<file path="src/rtl/bootrom_arbiter.sv">
// Purpose: shares the single-ported boot RAM between port A (CPU) and port B (debug loader), round-robin, A write-protect.
// Latency: request seen in IDLE at cycle N -> RAM access at N+1 -> ack (and read data) at N+2; max one access per 3 cycles.
// Backpressure: requesters hold req and payload until their ack pulse; requests are not looked at outside IDLE.
module bootrom_arbiter #(
  parameter int BITDEPTH = 9
) (
  input  logic                clk,
  input  logic                resetn,
  // port A: CPU slave path
  input  logic                a_req_i,
  input  logic                a_rwn_i,
  input  logic [BITDEPTH-1:0] a_addr_i,
  input  logic [7:0]          a_wdata_i,
  output logic                a_ack_o,
  output logic                a_err_o,
  output logic [7:0]          a_rdata_o,
  // port B: debug loader, never write-protected
  input  logic                b_req_i,
  input  logic                b_rwn_i,
  input  logic [BITDEPTH-1:0] b_addr_i,
  input  logic [7:0]          b_wdata_i,
  output logic                b_ack_o,
  output logic [7:0]          b_rdata_o,
  // write protect for port A
  input  logic                wp_i,
  // boot RAM side
  output logic                ram_req_o,
  output logic                ram_rwn_o,
  output logic [BITDEPTH-1:0] ram_addr_o,
  output logic [7:0]          ram_wdata_o,
  output logic                ram_datawr_valid_o,
  input  logic [7:0]          ram_rdata_i
);

  typedef enum logic [1:0] {
    ST_IDLE   = 2'd0,
    ST_ACCESS = 2'd1,
    ST_RESP   = 2'd2
  } state_t;

  // Port encoding for sel/last_grant: 0 = A, 1 = B.
  localparam logic PORT_A = 1'b0;
  localparam logic PORT_B = 1'b1;

  state_t              state_q, state_d;
  logic                sel_q, sel_d;
  logic                last_q, last_d;
  logic [BITDEPTH-1:0] addr_q, addr_d;
  logic [7:0]          wdata_q, wdata_d;
  logic                rwn_q, rwn_d;
  logic                wp_q, wp_d;
  logic                grant_b;
  logic                blocked;

  // An A write captured while write protect was set never reaches the RAM.
  assign blocked = (sel_q == PORT_A) && !rwn_q && wp_q;

  // B wins when it is alone, or when both ask and A had the previous grant.
  assign grant_b = b_req_i && (!a_req_i || (last_q == PORT_A));

  // State and captured request; last_grant resets to B so A wins the first tie.
  always_ff @(posedge clk or negedge resetn) begin
    if (!resetn) begin
      state_q <= ST_IDLE;
      sel_q   <= PORT_A;
      last_q  <= PORT_B;
      addr_q  <= '0;
      wdata_q <= '0;
      rwn_q   <= 1'b1;
      wp_q    <= 1'b0;
    end else begin
      state_q <= state_d;
      sel_q   <= sel_d;
      last_q  <= last_d;
      addr_q  <= addr_d;
      wdata_q <= wdata_d;
      rwn_q   <= rwn_d;
      wp_q    <= wp_d;
    end
  end

  // Next state, grant capture and all outputs (outputs are decoded from the state register).
  always_comb begin
    state_d            = state_q;
    sel_d              = sel_q;
    last_d             = last_q;
    addr_d             = addr_q;
    wdata_d            = wdata_q;
    rwn_d              = rwn_q;
    wp_d               = wp_q;
    a_ack_o            = 1'b0;
    a_err_o            = 1'b0;
    a_rdata_o          = 8'h00;
    b_ack_o            = 1'b0;
    b_rdata_o          = 8'h00;
    ram_req_o          = 1'b0;
    ram_rwn_o          = 1'b1;
    ram_addr_o         = '0;
    ram_wdata_o        = 8'h00;
    ram_datawr_valid_o = 1'b0;

    case (state_q)
      ST_IDLE: begin
        if (a_req_i || b_req_i) begin
          sel_d   = grant_b;
          last_d  = grant_b;
          addr_d  = grant_b ? b_addr_i  : a_addr_i;
          wdata_d = grant_b ? b_wdata_i : a_wdata_i;
          rwn_d   = grant_b ? b_rwn_i   : a_rwn_i;
          wp_d    = wp_i;
          state_d = ST_ACCESS;
        end
      end

      ST_ACCESS: begin
        ram_req_o          = 1'b1;
        ram_rwn_o          = rwn_q;
        ram_addr_o         = addr_q;
        ram_wdata_o        = wdata_q;
        ram_datawr_valid_o = !rwn_q && !blocked;
        state_d            = ST_RESP;
      end

      ST_RESP: begin
        // RAM read data is registered, so it is valid in this cycle.
        if (sel_q == PORT_A) begin
          a_ack_o   = 1'b1;
          a_err_o   = blocked;
          a_rdata_o = ram_rdata_i;
        end else begin
          b_ack_o   = 1'b1;
          b_rdata_o = ram_rdata_i;
        end
        state_d = ST_IDLE;
      end

      default: state_d = ST_IDLE;
    endcase
  end

endmodule

</file>
<file path="config.mk">
export PLATFORM = ihp-sg13g2
export DESIGN_NAME = bootrom_arbiter
export DESIGN_NICKNAME = d
export VERILOG_FILES = /design/src/rtl/bootrom_arbiter.sv
export SDC_FILE = /design/constraint.sdc
export NUM_CORES = 1
export LEC_CHECK = 0
export ABC_AREA = 1
export BUFFER_PORTS_ARGS = -buffer_cell sg13g2_buf_2
export CORE_MARGIN = 30
export CORE_UTILIZATION = 33
export CTS_BUF_LIST = sg13g2_buf_4
export DETAILED_ROUTE_END_ITERATION = 8
export GPL_ROUTABILITY_DRIVEN = 0
export GPL_TIMING_DRIVEN = 0
export RECOVER_POWER = 100
export SYNTH_ARGS = -nofsm -noshare
export SYNTH_HDL_FRONTEND = slang
export SYNTH_SLANG_ARGS = --single-unit
</file>
<file path="constraint.sdc">
create_clock -name clk -period 1.2 [get_ports clk]
set_input_delay 0.12 -clock clk [delete_from_list [all_inputs] [get_ports clk]]
set_output_delay 0.12 -clock clk [all_outputs]
set_load 0.01 [all_outputs]
</file>
<file path="ihp-sg13g2_excerpts/config.mk">
# From ihp-sg13g2/config.mk (excerpt)
# A value set with ?= is a default, which the design's own settings replace.
export DONT_USE_CELLS += \
sg13g2_lgcp_1 \
sg13g2_sighold \
sg13g2_slgcp_1 \
sg13g2_dfrbp_2
export MIN_ROUTING_LAYER    ?= Metal2
export MAX_ROUTING_LAYER    ?= Metal5
</file>
<file path="ihp-sg13g2_excerpts/tech.lef">
# From ihp-sg13g2/lef/sg13g2_tech.lef (excerpt)
LAYER Metal2
  TYPE ROUTING ;
  DIRECTION VERTICAL ;
  PITCH 0.48 ;
  WIDTH 0.20 ;
END Metal2
LAYER Metal3
  TYPE ROUTING ;
  DIRECTION HORIZONTAL ;
  PITCH 0.42 ;
  WIDTH 0.20 ;
END Metal3
LAYER Metal4
  TYPE ROUTING ;
  DIRECTION VERTICAL ;
  PITCH 0.48 ;
  WIDTH 0.20 ;
END Metal4
LAYER Metal5
  TYPE ROUTING ;
  DIRECTION HORIZONTAL ;
  PITCH 0.42 ;
  WIDTH 0.20 ;
END Metal5
# From ihp-sg13g2/lef/sg13g2_stdcell.lef (excerpt)
SITE CoreSite
  CLASS CORE ;
  SIZE 0.48 BY 3.78 ;
END CoreSite
</file>
<file path="ihp-sg13g2_excerpts/setRC.tcl">
# From ihp-sg13g2/setRC.tcl (excerpt)
# Resistance in kohm and capacitance in pF, per um of wire. Final timing uses extracted values instead.
set_layer_rc -layer Metal2 -resistance 2.53519E-03 -capacitance 1.69121E-04
set_layer_rc -layer Metal3 -resistance 1.54329E-03 -capacitance 1.82832E-04
set_layer_rc -layer Metal4 -resistance 6.31424E-04 -capacitance 1.66454E-04
set_layer_rc -layer Metal5 -resistance 6.84051E-04 -capacitance 8.57431E-05
set_wire_rc -signal -resistance 2.07259E-03 -capacitance 1.73072E-04
set_wire_rc -clock -resistance 2.48603E-03 -capacitance 1.44812E-04
</file>
<file path="ihp-sg13g2_excerpts/cells.lib">
/* An excerpt, not the whole library; the values are those that the flow read. Cells: for some kinds
   of gate, the type with the most instances after synthesis (run 1). Some cells of the worst setup
   path after synthesis (run 1) are included. Some of that path's arcs have their delay table, with
   only the index points near the path's slews and loads. The other tables are samples, cut to their
   first index points. Everything else is left out. */
/* ihp-sg13g2/lib/sg13g2_stdcell_typ_1p20V_25C.lib */
library (sg13g2_stdcell_typ_1p20V_25C) {
  delay_model : table_lookup;
  capacitive_load_unit (1,pf);
  leakage_power_unit : "1pW";
  time_unit : "1ns";
  voltage_unit : "1V";
  input_threshold_pct_fall : 50;
  input_threshold_pct_rise : 50;
  nom_temperature : 25;
  nom_voltage : 1.2;
  output_threshold_pct_fall : 50;
  output_threshold_pct_rise : 50;
  slew_lower_threshold_pct_fall : 20;
  slew_lower_threshold_pct_rise : 20;
  slew_upper_threshold_pct_fall : 80;
  slew_upper_threshold_pct_rise : 80;
  operating_conditions (sg13g2_stdcell_typ_1p20V_25C) {
    process : 1;
    temperature : 25;
    voltage : 1.2;
  }
  power_lut_template (POWER_7x7ds1) {
    variable_1 : input_transition_time;
    variable_2 : total_output_net_capacitance;
  }
  lu_table_template (TIMING_DELAY_7x7ds1) {
    variable_1 : input_net_transition;
    variable_2 : total_output_net_capacitance;
  }
  power_lut_template (passive_POWER_7x1ds1) {
    variable_1 : input_transition_time;
  }
  cell (sg13g2_buf_2) {
    area : 9.072;
    pin (X) {
      direction : "output";
      function : "A";
      timing () {
        related_pin : "A";
        timing_sense : positive_unate;
        timing_type : combinational;
        cell_fall (TIMING_DELAY_7x7ds1) {
          index_1 ("0.0186, 0.0966, 0.174");
          index_2 ("0.001, 0.0468");
          values ( \
            "0.0610477, 0.122568", \
            "0.0973287, 0.160149", \
            "0.121182, 0.185907" \
          );
        }
      }
    }
    pin (A) {
      direction : "input";
      capacitance : 0.00261926;
      rise_capacitance : 0.002663;
      fall_capacitance : 0.00257552;
    }
  }
  cell (sg13g2_dfrbpq_1) {
    area : 48.9888;
    cell_leakage_power : 510.516;
    pin (Q) {
      direction : "output";
      function : "IQ";
      timing () {
        related_pin : "CLK";
        timing_sense : non_unate;
        timing_type : rising_edge;
        cell_rise (TIMING_DELAY_7x7ds1) {
          index_1 ("0.0186, 0.0966");
          index_2 ("0.001, 0.0234, 0.039");
          values ( \
            "0.156312, 0.221556, 0.264872", \
            "0.193883, 0.259702, 0.303134" \
          );
        }
      }
    }
    pin (CLK) {
      direction : "input";
      capacitance : 0.00276968;
      rise_capacitance : 0.00296935;
      fall_capacitance : 0.00253673;
      internal_power () {
        rise_power (passive_POWER_7x1ds1) {
          index_1 ("0.0186, 0.0966");
          values ( \
            "0.0110468, 0.0106605" \
          );
        }
      }
    }
    pin (D) {
      direction : "input";
      capacitance : 0.00141962;
      rise_capacitance : 0.00140953;
      fall_capacitance : 0.00142972;
    }
    pin (RESET_B) {
      direction : "input";
      capacitance : 0.00508666;
      rise_capacitance : 0.00509659;
      fall_capacitance : 0.00507838;
    }
    ff (IQ,IQN) {
      clear : "RESET_B'";
      clocked_on : "CLK";
      next_state : "D";
    }
  }
  cell (sg13g2_inv_2) {
    area : 7.2576;
    pin (Y) {
      direction : "output";
      function : "!(A)";
      timing () {
        related_pin : "A";
        timing_sense : negative_unate;
        timing_type : combinational;
        cell_fall (TIMING_DELAY_7x7ds1) {
          index_1 ("0.0966, 0.174");
          index_2 ("0.001, 0.0468");
          values ( \
            "0.0342181, 0.117249", \
            "0.0429622, 0.15119" \
          );
        }
      }
    }
    pin (A) {
      direction : "input";
      capacitance : 0.00567488;
      rise_capacitance : 0.0057764;
      fall_capacitance : 0.00557335;
    }
  }
  cell (sg13g2_inv_4) {
    area : 10.8864;
    pin (Y) {
      direction : "output";
      function : "!(A)";
      timing () {
        related_pin : "A";
        timing_sense : negative_unate;
        timing_type : combinational;
        cell_fall (TIMING_DELAY_7x7ds1) {
          index_1 ("0.0186, 0.0966, 0.174");
          index_2 ("0.001, 0.0936");
          values ( \
            "0.0162646, 0.0721143", \
            "0.0319803, 0.117677", \
            "0.0399339, 0.151627" \
          );
        }
      }
    }
    pin (A) {
      direction : "input";
      capacitance : 0.0112211;
      rise_capacitance : 0.0114223;
      fall_capacitance : 0.0110198;
    }
  }
  cell (sg13g2_nand3_1) {
    area : 9.072;
    cell_leakage_power : 87.1848;
    pin (Y) {
      direction : "output";
      function : "!(A*B*C)";
      internal_power () {
        related_pin : "C";
        rise_power (POWER_7x7ds1) {
          index_1 ("0.0186, 0.0966");
          index_2 ("0.001, 0.0234, 0.039");
          values ( \
            "0.00232837, 0.00234017, 0.00230095", \
            "0.00211818, 0.00223454, 0.0022288" \
          );
        }
      }
    }
    pin (A) {
      direction : "input";
      capacitance : 0.00287977;
      rise_capacitance : 0.00291574;
      fall_capacitance : 0.0028438;
    }
    pin (B) {
      direction : "input";
      capacitance : 0.00300949;
      rise_capacitance : 0.00311491;
      fall_capacitance : 0.00290407;
    }
    pin (C) {
      direction : "input";
      capacitance : 0.00297917;
      rise_capacitance : 0.00310025;
      fall_capacitance : 0.00285809;
    }
  }
  cell (sg13g2_nor2_1) {
    area : 7.2576;
    cell_leakage_power : 82.9235;
    pin (Y) {
      direction : "output";
      function : "!(A+B)";
      timing () {
        related_pin : "B";
        timing_sense : negative_unate;
        timing_type : combinational;
        cell_rise (TIMING_DELAY_7x7ds1) {
          index_1 ("0.0186, 0.0966");
          index_2 ("0.001, 0.0234");
          values ( \
            "0.0354437, 0.167884", \
            "0.0583183, 0.203188" \
          );
        }
      }
    }
    pin (A) {
      direction : "input";
      capacitance : 0.00304068;
      rise_capacitance : 0.00301218;
      fall_capacitance : 0.00306918;
    }
    pin (B) {
      direction : "input";
      capacitance : 0.00291906;
      rise_capacitance : 0.00299277;
      fall_capacitance : 0.00284534;
    }
  }
}
</file>
**Yosys cells after proc, flatten, opt, wreduce, memory -nomap -nowiden**

Cells that the tools add are included.
W data, S select, Z words.

- Register bits: 23
- Output and inout port bits: 39
- Word-level logic and storage cells: 43

- Reduce and logical (&&, ||, !) cells: 11
- Equal/unequal tests: 3
- Bitwise gates (word level): 2
- Mux-type cells: 20

Operators by type and width:

| kind | number |
|---|---|
| $mux W8 | 6 |
| $mux W9 | 2 |
| $mux W1 | 10 |
| $logic_and A1 B1 Y1 | 4 |
| $pmux W2 S2 | 1 |
| $logic_not A1 Y1 | 3 |
| $eq A2 B1 Y1 const B | 1 |
| $eq A2 B2 Y1 const B | 1 |
| $logic_not A2 Y1 | 1 |
| $logic_or A1 B1 Y1 | 2 |
| $mux W2 | 1 |
| $ne A2 B2 Y1 const B | 1 |
| $not A1 Y1 | 2 |
| $reduce_and A2 Y1 | 1 |

**Logic depth before layout (Yosys ltp)**

Gate-level depths: netlist (run 1).

- Word-level depth: 6
- Mapped depth: 7
- Depth with buffers taken out: 6

**Worst setup path after synthesis (run 1)**

No wires, ideal clock.

- Kind: reg-to-output
- From: reg state_q[0]
- To: out ram_addr_o[0]
- Setup slack: 0.386 ns
- Required time: 1.080 ns
- Arrival: 0.694 ns
- Stages on the path, launching flop included: 6
- Cells stage by stage: dfrbpq_1 > inv_4 > nor2_1 > inv_2 > buf_2 > nor2b_1

- Word-level cells in the longest chain between the ends: 2

RTL lines:

| what | line | source |
|---|---|---|
| start, declared | 45 | `state_t state_q, state_d;` |
| start signal, assigned | 72 | `state_q <= state_d;` |
| $eq A2 B1 Y1 | 102 | `case (state_q)` |
| $mux W9 | 102 |  |
| end, declared | 29 | `output logic [BITDEPTH-1:0] ram_addr_o,` |

No other way between the ends.

**Worst setup path after layout (run 1)**

- From: reg last_q
- To: reg wdata_q[3]

- Word-level cells in the longest chain between the ends: 4

RTL lines:

| what | line | source |
|---|---|---|
| start, declared | 47 | `logic last_q, last_d;` |
| start signal, assigned | 74 | `last_q <= last_d;` |
| $not A1 Y1 | 59 | `assign grant_b = b_req_i && (!a_req_i \|\| (last_q == PORT_A));` |
| $logic_or A1 B1 Y1 | 59 |  |
| $logic_and A1 B1 Y1 | 59 |  |
| $mux W8 | 108 | `wdata_d = grant_b ? b_wdata_i : a_wdata_i;` |
| end signal, assigned | 76 | `wdata_q <= wdata_d;` |
| end, declared | 49 | `logic [7:0] wdata_q, wdata_d;` |

No other way between the ends.
A chain may end at the register's enable or synchronous reset.

**The excerpt's cells in the synthesized netlist (run 1)**

Cells by type:

| cell type | number | area of all instances (um^2) |
|---|---|---|
| nand3_1 | 37 | 335.7 |
| dfrbpq_1 | 23 | 1126.7 |
| nor2_1 | 22 | 159.7 |
| buf_2 | 4 | 36.3 |
| inv_4 | 3 | 32.7 |
| inv_2 | 1 | 7.3 |
| other types (11) | 88 | 847.3 |
| all cells | 178 | 2545.6 |

**Worst setup path after synthesis (run 1), arc by arc**

No wires, ideal clock.

- Kind: reg-to-output
- Clock arrival at the launching flip-flop: 0.0000 ns

Arcs:

| cell type | arc | transitions | input transition (ns) | load capacitance (pF) | cell delay (ns) | arrival at the output (ns) |
|---|---|---|---|---|---|---|
| dfrbpq_1 | CLK -> Q | rise -> rise | 0.0000 | 0.0172 | 0.1944 | 0.1944 |
| inv_4 | A -> Y | rise -> fall | 0.0792 | 0.0140 | 0.0396 | 0.2340 |
| nor2_1 | B -> Y | fall -> rise | 0.0270 | 0.0187 | 0.1436 | 0.3776 |
| inv_2 | A -> Y | rise -> fall | 0.1720 | 0.0225 | 0.0933 | 0.4709 |
| buf_2 | A -> X | fall -> fall | 0.0670 | 0.0285 | 0.1210 | 0.5918 |
| nor2b_1 | A -> Y | fall -> rise | 0.0564 | 0.0100 | 0.1022 | 0.6940 |

- Arrival: 0.6940 ns
- Required time: 1.0800 ns
- Setup slack: 0.3860 ns

==> out/results.md, run 1 <==
| Quantity | Value | Unit |
| --- | --- | --- |
| Cell row count | 23 | - |
| Height of the die | 148 | um |
| Number of well taps | 0 | - |
| Post-Synthesis Mean Instance Area | 14.3 | um2 |
| Unrepaired setup endpoints after global routing | false | - |
| Area share of the leading cell type in the synthesized netlist | 44.3 | % |
| Number of buffers inserted during clock tree synthesis | 5 | - |
| Initial DRC Count | 57 | - |
| Arr. time, crit path | 1.16 | ns |
| Synthesis-to-finish area growth | 36.5 | % |
| Cell Area, Synth | 2550 | um2 |
| Worst setup EP type | flop | - |
| Max-Slew Margin vs Limit | 90.5 | % |
| Die Area | 21900 | um2 |
| Vias after detailed routing | 1503 | - |
| Number of diodes added for antenna fixing | 0 | - |
| Skew-Pair Late Insertion Delay | 0.19 | ns |
| Worst setup skew after layout | 0.00326 | ns |
| Required time at the worst-slack endpoint | 1.27 | ns |
| FF+latch count, synth | 23 | - |
| Number of H-tree levels | 2 | - |
| Critical R2R Launch | last_q | - |
| Overflow left after global routing | 0 | - |
| Synth warn | 1 | - |
| Period utilization | 91.5 | % |
| Number of iterations in the first detailed-routing pass | 4 | - |
| Transition time at the pin with the least slew margin | 0.237 | ns |
| Root Buffer | sg13g2_buf_4 | - |
| Part of the total power dissipated in sequential elements | 48.5 | % |
| DRC errors left | 0 | - |
| GRT Total Usage | 4.98 | % |
| Combinational cell fraction of total power | 42.4 | % |
| Final sum of negative setup slack | 0 | ns |
| Share of the yosys chip area belonging to registers | 44.3 | % |
| Final net count | 338 | - |
| Highest Clock Rate | 911 | MHz |
| Cell area reported after detailed placement | 3450 | um2 |
| Max Buffers Root-to-Sink | 2 | - |
| Filler cells | 494 | - |
| Commonest cells post-synth | sg13g2_nand3_1, sg13g2_dfrbpq_1, sg13g2_nor2_1 | - |
| Power, Total | 3480 | uW |
| Crit path launch type | flop | - |
| Port buffer count | 87 | - |
| Number of vias per cell after detailed routing | 5.22 | - |
| Detailed-placement wirelength estimate | 7.01 | mm |
| Synth area leaders | sg13g2_dfrbpq_1, sg13g2_nand3_1, sg13g2_nand4_1 | - |
| Static leakage | 0.274 | uW |
| Power per cell area | 1000 | nW/um2 |
| Final setup viols | 0 | - |
| Internal power consumption | 2390 | uW |
| Area of all placed cells without fillers | 3470 | um2 |
| Clk network pwr share | 9.1 | % |
| DR WL/cell | 28.1 | um |
| Hold Path Class | in -> reg | - |
| Total Routed Length | 8.10 | mm |
| Min Clock Period, post-route | 1.10 | ns |
| Status | finished, final reports clean | - |
| Highest net fanout along the worst path | 8 | - |
| Most numerous cell in the Yosys netlist | sg13g2_nand3_1 | - |
| Max Cap Viol | 0 | - |
| Starting density of the core | 33.5 | % |
| Yosys top cell by area | sg13g2_dfrbpq_1 | - |
| Setup Crit Path Kind | reg -> reg | - |
| Number of instances in the synthesized netlist | 178 | - |
| Global-route wire length before repair | 11.5 | mm |
| Storage cell area | 1130 | um2 |
| Pin count of the biggest net entering global routing | 9 | - |
| Startpoint of the worst setup timing path | last_q | - |
| Number of global-route vias before repair | 1619 | - |
| Number of hold-slack violations in the final timing report | 0 | - |
| Max-fanout violation count | 0 | - |
| Residual antenna-violating net count after detailed routing | 0 | - |
| Switching power share of the total | 31.4 | % |
| Overall die width | 148 | um |
| Antenna violations before repair | 0 | - |
| Clock tree from TritonCTS | built | - |
| Net switching power | 1090 | uW |
| Maximum vdd ir drop | 7.38 | mV |
| Floorplan Core Area | 7600 | um2 |
| Number of clock sinks | 23 | - |
| Area used by multi-input combinational logic | 1130 | um2 |
| Ys flop type | sg13g2_dfrbpq_1 | - |
| Number of primary I/O pins | 88 | - |
| Slew Limit Fails | 0 | - |
| Number of distinct standard cells referenced by the synthesized netlist | 17 | - |
| Layout cell share with drive strength beyond 1 | 29.2 | % |
| Post-Syn Nets | 227 | - |
| Min-Delay Startpoint | wp_i | - |
| Clock transition at the registers of the reported paths | 0.04 | ns |
## per-stage QoR
stage	hold slack [ns]	setup slack [ns]	std cells	utilization, %
floorplan	0.217	0.386	178	-
global placement	0.285	0.248	265	43.9
detailed placement	0.291	0.101	281	45.4
CTS	0.0904	0.0554	288	46.6
global route	0.0924	0.00656	288	45.7
finish	0.0975	0.102	288	45.7
## path summary, 6_finish.rpt
path                       slack, ns  depth (start not counted)          to
max                             0.10                          7  wdata_q[3]
min                              0.1                          3        wp_q
max reg2reg                     0.10                          7  wdata_q[3]
min reg2reg                     0.31                          2       rwn_q
max in group asynchronous       0.60                          3   addr_q[5]
min in group asynchronous       0.29                          2  state_q[0]
## flip-flops by register name, summed over array words and instances (netlist names)
register and flops:
sel_q 1, wdata_q 8, last_q 1, wp_q 1
addr_q 9, rwn_q 1, state_q 2
## worst max-delay path, cell delays in order (launching register included)
cell and delay [ns]:
sg13g2_dfrbpq_1 0.18, sg13g2_inv_1 0.05, sg13g2_nand2_2 0.04, sg13g2_buf_1 0.18
sg13g2_buf_1 0.15, sg13g2_buf_1 0.18, sg13g2_nand4_1 0.14, sg13g2_nand3_1 0.07
## layout make-up
type / instances / share of cell area [%]
timing repair buffer: 104 / 24.5
inverter: 17 / 3.19
multi-input combinational: 127 / 32.6
clock buffer: 5 / 2.09
buffer: 11 / 5.07
clock inverter: 1 / 0.157
sequential: 23 / 32.4
## logic make-up after synthesis
family / synth area share, %
AOI/OAI and AO/OA: 1.43
buffers and inverters: 11.3
DFF: 44.3
and+or+nand+nor: 43.1
## power by group through the flow
stage	combinational [uW]	sequential [uW]	clock (uW)
6_report	1480	1690	317
5_1_grt	1630	1710	346
4_1_cts	1560	1690	326
3_5_place_dp	1540	1700	0
3_3_place_gp	1460	1700	0
2_1_floorplan	967	1670	0
## metal layers
metal | up-vias | global-route usage (%) | routed length, um
Metal4 | 0 | 0 | 84
Metal3 | 15 | 9.12 | 4210
Metal2 | 661 | 10.9 | 3810
Metal1 | 827 | - | -
Metal5 | - | 0 | 0
## cells in the final DEF (no fill, tap or decap)
| cell type | n |
|---|---|
| sg13g2_buf_2 | 57 |
| sg13g2_nor2_2 | 3 |
| sg13g2_buf_8 | 5 |
| sg13g2_buf_4 | 6 |
| sg13g2_nand2_2 | 9 |
| sg13g2_nor2b_1 | 17 |
| sg13g2_nand3_1 | 37 |
| sg13g2_inv_4 | 3 |
| sg13g2_buf_1 | 52 |
| sg13g2_inv_2 | 1 |
| sg13g2_nor2_1 | 21 |
| sg13g2_nand2_1 | 19 |
| sg13g2_inv_1 | 14 |
| sg13g2_o21ai_1 | 3 |
| sg13g2_a21oi_1 | 1 |
| sg13g2_dfrbpq_1 | 23 |
| sg13g2_nand4_1 | 17 |
## timing repair
item | in CTS | in global routing
setup buffers | 1 | 0
hold buffers | 0 | 0
gates resized for setup | 1 | 1
endpoints found under the hold margin | 0 | 0
setup endpoints to repair | 8 | 6
No activity file was read; power rests on OpenSTA's default activity.
==> run 2: changes to the inputs <==
--- a/config.mk
+++ b/config.mk
@@ -13,6 +13,7 @@
 export DETAILED_ROUTE_END_ITERATION = 8
 export GPL_ROUTABILITY_DRIVEN = 0
 export GPL_TIMING_DRIVEN = 0
+export PLACE_DENSITY = 0.59
 export RECOVER_POWER = 100
 export SYNTH_ARGS = -nofsm -noshare
 export SYNTH_HDL_FRONTEND = slang
==> run 2 against run 1 <==
  * Worst setup slack lost 0.0039 ns
  * Count of clock-buffer cells in the layout is the same
  * Die area is the same
  * Critical path type unchanged
  * Largest power group unchanged
  * Highest routed layer is now Metal5
==> out/results.md, run 2 (same netlist as run 1, synthesis figures left out) <==
| Quantity | Value | Unit |
| --- | --- | --- |
| Combinational cell fraction of total power | 41.6 | % |
| Status | finished, final reports clean | - |
| Period utilization | 91.8 | % |
| Net switching power | 1080 | uW |
| Highest net fanout along the worst path | 8 | - |
| GRT Total Usage | 5.10 | % |
| Min-Delay Startpoint | wp_i | - |
| Number of iterations in the first detailed-routing pass | 4 | - |
| Cell row count | 23 | - |
| Area of all placed cells without fillers | 3460 | um2 |
| Max Buffers Root-to-Sink | 2 | - |
| Worst Hold Path Cells | 3 | - |
| Port buffer count | 87 | - |
| Die Area | 21900 | um2 |
| Highest-count cells in the layout ignoring fill and taps | sg13g2_buf_2, sg13g2_buf_1, sg13g2_nand3_1 | - |
| Layout cell share with drive strength beyond 1 | 29.2 | % |
| Synthesis-to-finish area growth | 35.9 | % |
| Power per cell area | 997 | nW/um2 |
| Worst flop-to-flop path endpoint | wdata_q[2] | - |
| Cell area reported after detailed placement | 3450 | um2 |
| Overall die width | 148 | um |
| Overflow left after global routing | 0 | - |
| Antenna violations before repair | 0 | - |
| Maximum vdd ir drop | 16.0 | mV |
| Setup Crit Path Kind | reg -> reg | - |
| Vias after detailed routing | 1518 | - |
| Required time at the worst-slack endpoint | 1.27 | ns |
| Worst min-delay path endpoint | wp_q | - |
| Number of cell instances on the worst register-to-register path | 7 | - |
| Root Buffer | sg13g2_buf_4 | - |
| Static leakage | 0.269 | uW |
| Number of primary I/O pins | 88 | - |
| Critical R2R Launch | last_q | - |
| Skew-Pair Late Insertion Delay | 0.19 | ns |
| Total Routed Length | 8.19 | mm |
| Clock transition at the registers of the reported paths | 0.05 | ns |
| Hold Path Class | in -> reg | - |
| Floorplan Core Area | 7600 | um2 |
| Highest Clock Rate | 908 | MHz |
| Final net count | 338 | - |
| Max Cap Viol | 0 | - |
| Pin count of the biggest net entering global routing | 9 | - |
| Worst setup EP type | flop | - |
| Max-Slew Margin vs Limit | 89.7 | % |
| Switching power share of the total | 31.4 | % |
| Commonest non-fill, non-tap cell in the layout | sg13g2_buf_2 | - |
| Starting density of the core | 33.5 | % |
| Most frequent cell on the critical path | sg13g2_buf_1 | - |
| Arr. time, crit path | 1.17 | ns |
| Cell breakdown of the critical path | inv_1, nand2_2, buf_1, buf_1, buf_1, nand4_1, nand3_1 | - |
| Max-fanout violation count | 0 | - |
| Internal power consumption | 2370 | uW |
| Hold Slack | 0.0921 | ns |
| Cell at the slowest stage of the critical path | sg13g2_dfrbpq_1 | - |
| Crit path buf inv count | 4 | - |
| Highest cell delay on the worst timing path | 0.18 | ns |
| Min Clock Period, post-route | 1.10 | ns |
| DRC errors left | 0 | - |
| Number of buffers inserted during clock tree synthesis | 5 | - |
| Residual antenna-violating net count after detailed routing | 0 | - |
| Number of vias per cell after detailed routing | 5.27 | - |
| Worst setup skew after layout | 0.00503 | ns |
| Height of the die | 148 | um |
| Number of H-tree levels | 2 | - |
| Crit path launch type | flop | - |
| Detailed-placement wirelength estimate | 7.01 | mm |
| Number of global-route vias before repair | 1536 | - |
| DR WL/cell | 28.4 | um |
| Global-route wire length before repair | 11.8 | mm |
| Number of clock sinks | 23 | - |
| Number of diodes added for antenna fixing | 0 | - |
| Transition time at the pin with the least slew margin | 0.258 | ns |
| Unrepaired setup endpoints after global routing | false | - |
| Kind of cell adding the most delay to the critical path | buffers and inverters | - |
| Largest register FFs | 9 | - |
| Clk network pwr share | 9.4 | % |
| Slew Limit Fails | 0 | - |
| Biggest registers after layout | addr_q x9, wdata_q x8, state_q x2 | - |
| Number of hold-slack violations in the final timing report | 0 | - |
| Initial DRC Count | 76 | - |
| Number of well taps | 0 | - |
| Part of the total power dissipated in sequential elements | 49.0 | % |
| Clock tree from TritonCTS | built | - |
| Top register by number of flip-flops | addr_q | - |
| Final sum of negative setup slack | 0 | ns |
| Setup slack of the most critical reg-to-reg path | 0.1 | ns |
| Final setup viols | 0 | - |
==> run 2: cell count changes in the layout (fill, tap and decap cells not counted) <==
cell             before  now
sg13g2_buf_1         52   53
sg13g2_buf_8          5    4
sg13g2_dfrbpq_1      23   22
sg13g2_dfrbpq_2       0    1
==> run 2: power by group through the flow <==
| stage | Clock [uW] | Sequential, uW | Combinational, uW |
|---|---|---|---|
| floorplan | 0 | 1670 | 967 |
| global placement | 0 | 1700 | 1470 |
| detailed placement | 0 | 1710 | 1540 |
| CTS | 334 | 1690 | 1560 |
| global route | 361 | 1730 | 1610 |
| finish | 323 | 1690 | 1440 |
==> run 2: layout make-up <==
class / count / area, um2
plain buffers: 11 / 160
clock buffers: 5 / 72.6
clock inverters: 1 / 5.44
fillers: 521 / 4140
inverters: 17 / 111
multi-input cells: 127 / 1130
flip-flops and latches: 23 / 1130
repair buffers: 104 / 851
==> run 2: worst min-delay path, stage by stage <==
cell and delay, ns:
sg13g2_buf_2 0.06, sg13g2_nand2_1 0.03, sg13g2_o21ai_1 0.04
==> run 2: worst max-delay path by stage <==
stage               cells past startpoint             to  slack (ns)       start
floorplan                               5  ram_addr_o[0]        0.39  state_q[0]
global placement                        5  ram_addr_o[3]        0.24  state_q[1]
detailed placement                      7     wdata_q[2]        0.09     b_req_i
CTS                                     6  ram_addr_o[3]       0.006  state_q[1]
global route                            8     wdata_q[3]        0.01      last_q
finish                                  7     wdata_q[2]         0.1      last_q
==> run 2: routing by layer <==
layer	up-vias	global-route usage, %	wire length, um
Metal1	827	-	-
Metal2	641	13.6	4730
Metal3	38	7.32	3290
Metal4	12	0.146	133
Metal5	-	0	33
==> run 2: metrics by stage <==
stage | total power [uW] | utilization [%] | setup slack [ns] | std cells
CTS | 3580 | 46.6 | 0.00567 | 288
global route | 3700 | 45.6 | 0.0126 | 288
global placement | 3170 | 43.9 | 0.236 | 265
detailed placement | 3250 | 45.4 | 0.0900 | 281
finish | 3450 | 45.6 | 0.0981 | 288
floorplan | 2640 | - | 0.386 | 178
==> run 2: timing repair <==
| item | in CTS | in global routing |
|---|---|---|
| setup buffers | 1 | 0 |
| resized for setup | 0 | 4 |
| endpoints found under the setup margin | 8 | 8 |
| hold buffers | 0 | 0 |
==> run 3: changes to the inputs <==
--- a/config.mk
+++ b/config.mk
@@ -8,12 +8,12 @@
 export ABC_AREA = 1
 export BUFFER_PORTS_ARGS = -buffer_cell sg13g2_buf_2
 export CORE_MARGIN = 30
-export CORE_UTILIZATION = 33
+export CORE_UTILIZATION = 30
 export CTS_BUF_LIST = sg13g2_buf_4
 export DETAILED_ROUTE_END_ITERATION = 8
 export GPL_ROUTABILITY_DRIVEN = 0
 export GPL_TIMING_DRIVEN = 0
-export PLACE_DENSITY = 0.59
+export PLACE_DENSITY = 0.54
 export RECOVER_POWER = 100
 export SYNTH_ARGS = -nofsm -noshare
 export SYNTH_HDL_FRONTEND = slang
==> run 3 against run 2 <==
  * Sequential power about the same
  * Sequential cell count stayed put
  * Power rose by 2.1%
  * Non-clock buffer count increased by 7
  * First-iteration DRC count rose by 13%
  * Wire length is 2.1% higher
  * Combinational power is 5% higher
  * Count of clock-buffer cells in the layout is the same
  * Via count up 1.1%
  * Cell count up 2.4%
  * Fmax down 0.33%
  * Clock power about the same
==> out/results.md, run 3 (same netlist as run 1, synthesis figures left out) <==
| Quantity | Value | Unit |
| --- | --- | --- |
| Clock transition at the registers of the reported paths | 0.05 | ns |
| Crit path launch type | flop | - |
| Number of buffers inserted during clock tree synthesis | 5 | - |
| Detailed-placement wirelength estimate | 7.06 | mm |
| Overall die width | 152 | um |
| Worst setup skew after layout | 0.00315 | ns |
| Number of hold-slack violations in the final timing report | 0 | - |
| Height of the die | 152 | um |
| Arr. time, crit path | 0.99 | ns |
| Number of diodes added for antenna fixing | 0 | - |
| Unrepaired setup endpoints after global routing | false | - |
| Root Buffer | sg13g2_buf_4 | - |
| Required time at the worst-slack endpoint | 1.08 | ns |
| Port buffer count | 87 | - |
| Cells after DPL | 281 | - |
| Max-Slew Margin vs Limit | 89.7 | % |
| Layout cell share with drive strength beyond 1 | 29.8 | % |
| Count of non-filler cells in the finished layout | 295 | - |
| Post-layout util | 42.3 | % |
| DRC errors left | 0 | - |
| Cell area reported after detailed placement | 3450 | um2 |
| Starting density of the core | 30.6 | % |
| Max-fanout violation count | 0 | - |
| Initial DRC Count | 86 | - |
| Status | finished, final reports clean | - |
| Number of vias per cell after detailed routing | 5.20 | - |
| Final sum of negative setup slack | 0 | ns |
| Skew-Pair Late Insertion Delay | 0.19 | ns |
| Max Buffers Root-to-Sink | 2 | - |
| Min Clock Period, post-route | 1.11 | ns |
| Transition time at the pin with the least slew margin | 0.259 | ns |
| Worst setup EP type | output port | - |
| Maximum vdd ir drop | 15.0 | mV |
| Commonest non-fill, non-tap cell in the layout | sg13g2_buf_2 | - |
| Number of primary I/O pins | 88 | - |
| Antenna violations before repair | 0 | - |
| Floorplan Core Area | 8320 | um2 |
| Number of global-route vias before repair | 1563 | - |
| Vias after detailed routing | 1535 | - |
| Top register by number of flip-flops | addr_q | - |
| Synthesis-to-finish area growth | 38.3 | % |
| Overflow left after global routing | 0 | - |
| Global-route wire length before repair | 11.9 | mm |
| Number of well taps | 0 | - |
| Hold Path Class | in -> reg | - |
| Number of H-tree levels | 2 | - |
| Pin count of the biggest net entering global routing | 9 | - |
| DR WL/cell | 28.4 | um |
| Biggest registers after layout | addr_q x9, wdata_q x8, state_q x2 | - |
| Number of clock sinks | 23 | - |
| Area of all placed cells without fillers | 3520 | um2 |
| Period utilization | 92.1 | % |
| Static leakage | 0.306 | uW |
| Highest Clock Rate | 905 | MHz |
| Setup Crit Path Kind | reg -> out | - |
| Slew Limit Fails | 0 | - |
| Number of iterations in the first detailed-routing pass | 4 | - |
| CTS Hold Bufs | 0 | - |
| Total Routed Length | 8.36 | mm |
| Highest-count cells in the layout ignoring fill and taps | sg13g2_buf_2, sg13g2_buf_1, sg13g2_nand3_1 | - |
| Die Area | 23100 | um2 |
| Clock tree from TritonCTS | built | - |
| Residual antenna-violating net count after detailed routing | 0 | - |
| Highest net fanout along the worst path | 8 | - |
| Power per cell area | 1000 | nW/um2 |
| GRT Total Usage | 4.79 | % |
| Cell row count | 24 | - |
| Largest register FFs | 9 | - |
| Hold Slack | 0.0942 | ns |
| Final net count | 345 | - |
| Final setup viols | 0 | - |
| Max Cap Viol | 0 | - |
-- run 3: cell types whose count changed in the layout (fill, tap and decap cells not counted), sizes merged --
| cell | change |
|---|---|
| buf | +7 |
-- run 3: repair_timing --
item                       in CTS  in global routing
setup endpoints to repair       8                 27
resized for setup               1                  3
setup buffers                   1                  7
pin swaps                       0                  2
-- run 3: path summary, 6_finish.rpt --
path	to	slack, ns	startpoint	cells after the start
max in group asynchronous	addr_q[6]	0.58	resetn	3
min in group asynchronous	state_q[1]	0.29	resetn	2
worst max-delay path	ram_addr_o[2]	0.09	state_q[1]	6
worst min-delay path	wp_q	0.09	wp_i	3
worst min register to register	state_q[1]	0.30	state_q[0]	2
worst max register to register	rwn_q	0.10	state_q[1]	7
-- run 3: worst max-delay path, stage by stage, from the launching register on --
cell             delay [ns]
sg13g2_dfrbpq_1        0.25
sg13g2_nor2_2          0.11
sg13g2_inv_2           0.05
sg13g2_buf_2           0.08
sg13g2_buf_2           0.12
sg13g2_nor2b_1         0.08
sg13g2_buf_1           0.11
-- run 3: per-layer routing --
layer	wire [um]	vias to the layer above	global-route usage, %
Metal1	-	841	-
Metal2	4210	661	11.7
Metal3	3880	33	7.90
Metal4	280	0	0
Metal5	0	-	0
-- run 3: stage by stage --
stage / setup WS (ns) / total power, uW
after floorplan: 0.386 / 2640
after global placement: 0.215 / 3180
after detailed placement: 0.0934 / 3250
after CTS: 0.0326 / 3600
after global routing: 0.00632 / 3750
final: 0.0945 / 3520
-- run 3: final cells by class --
| class | count | area (um2) |
|---|---|---|
| fillers | 587 | 4800 |
| multi-input cells | 127 | 1140 |
| flip-flops and latches | 23 | 1130 |
| repair buffers | 111 | 907 |
| plain buffers | 11 | 160 |
| inverters | 17 | 112 |
| clock buffers | 5 | 72.6 |
| clock inverters | 1 | 5.44 |
-- run 3: where the power goes --
part / switching [uW] / total, uW / internal, uW
clock network: 165 / 322 / 156
registers: 131 / 1690 / 1550
logic: 815 / 1510 / 699
total: 1110 / 3520 / 2410
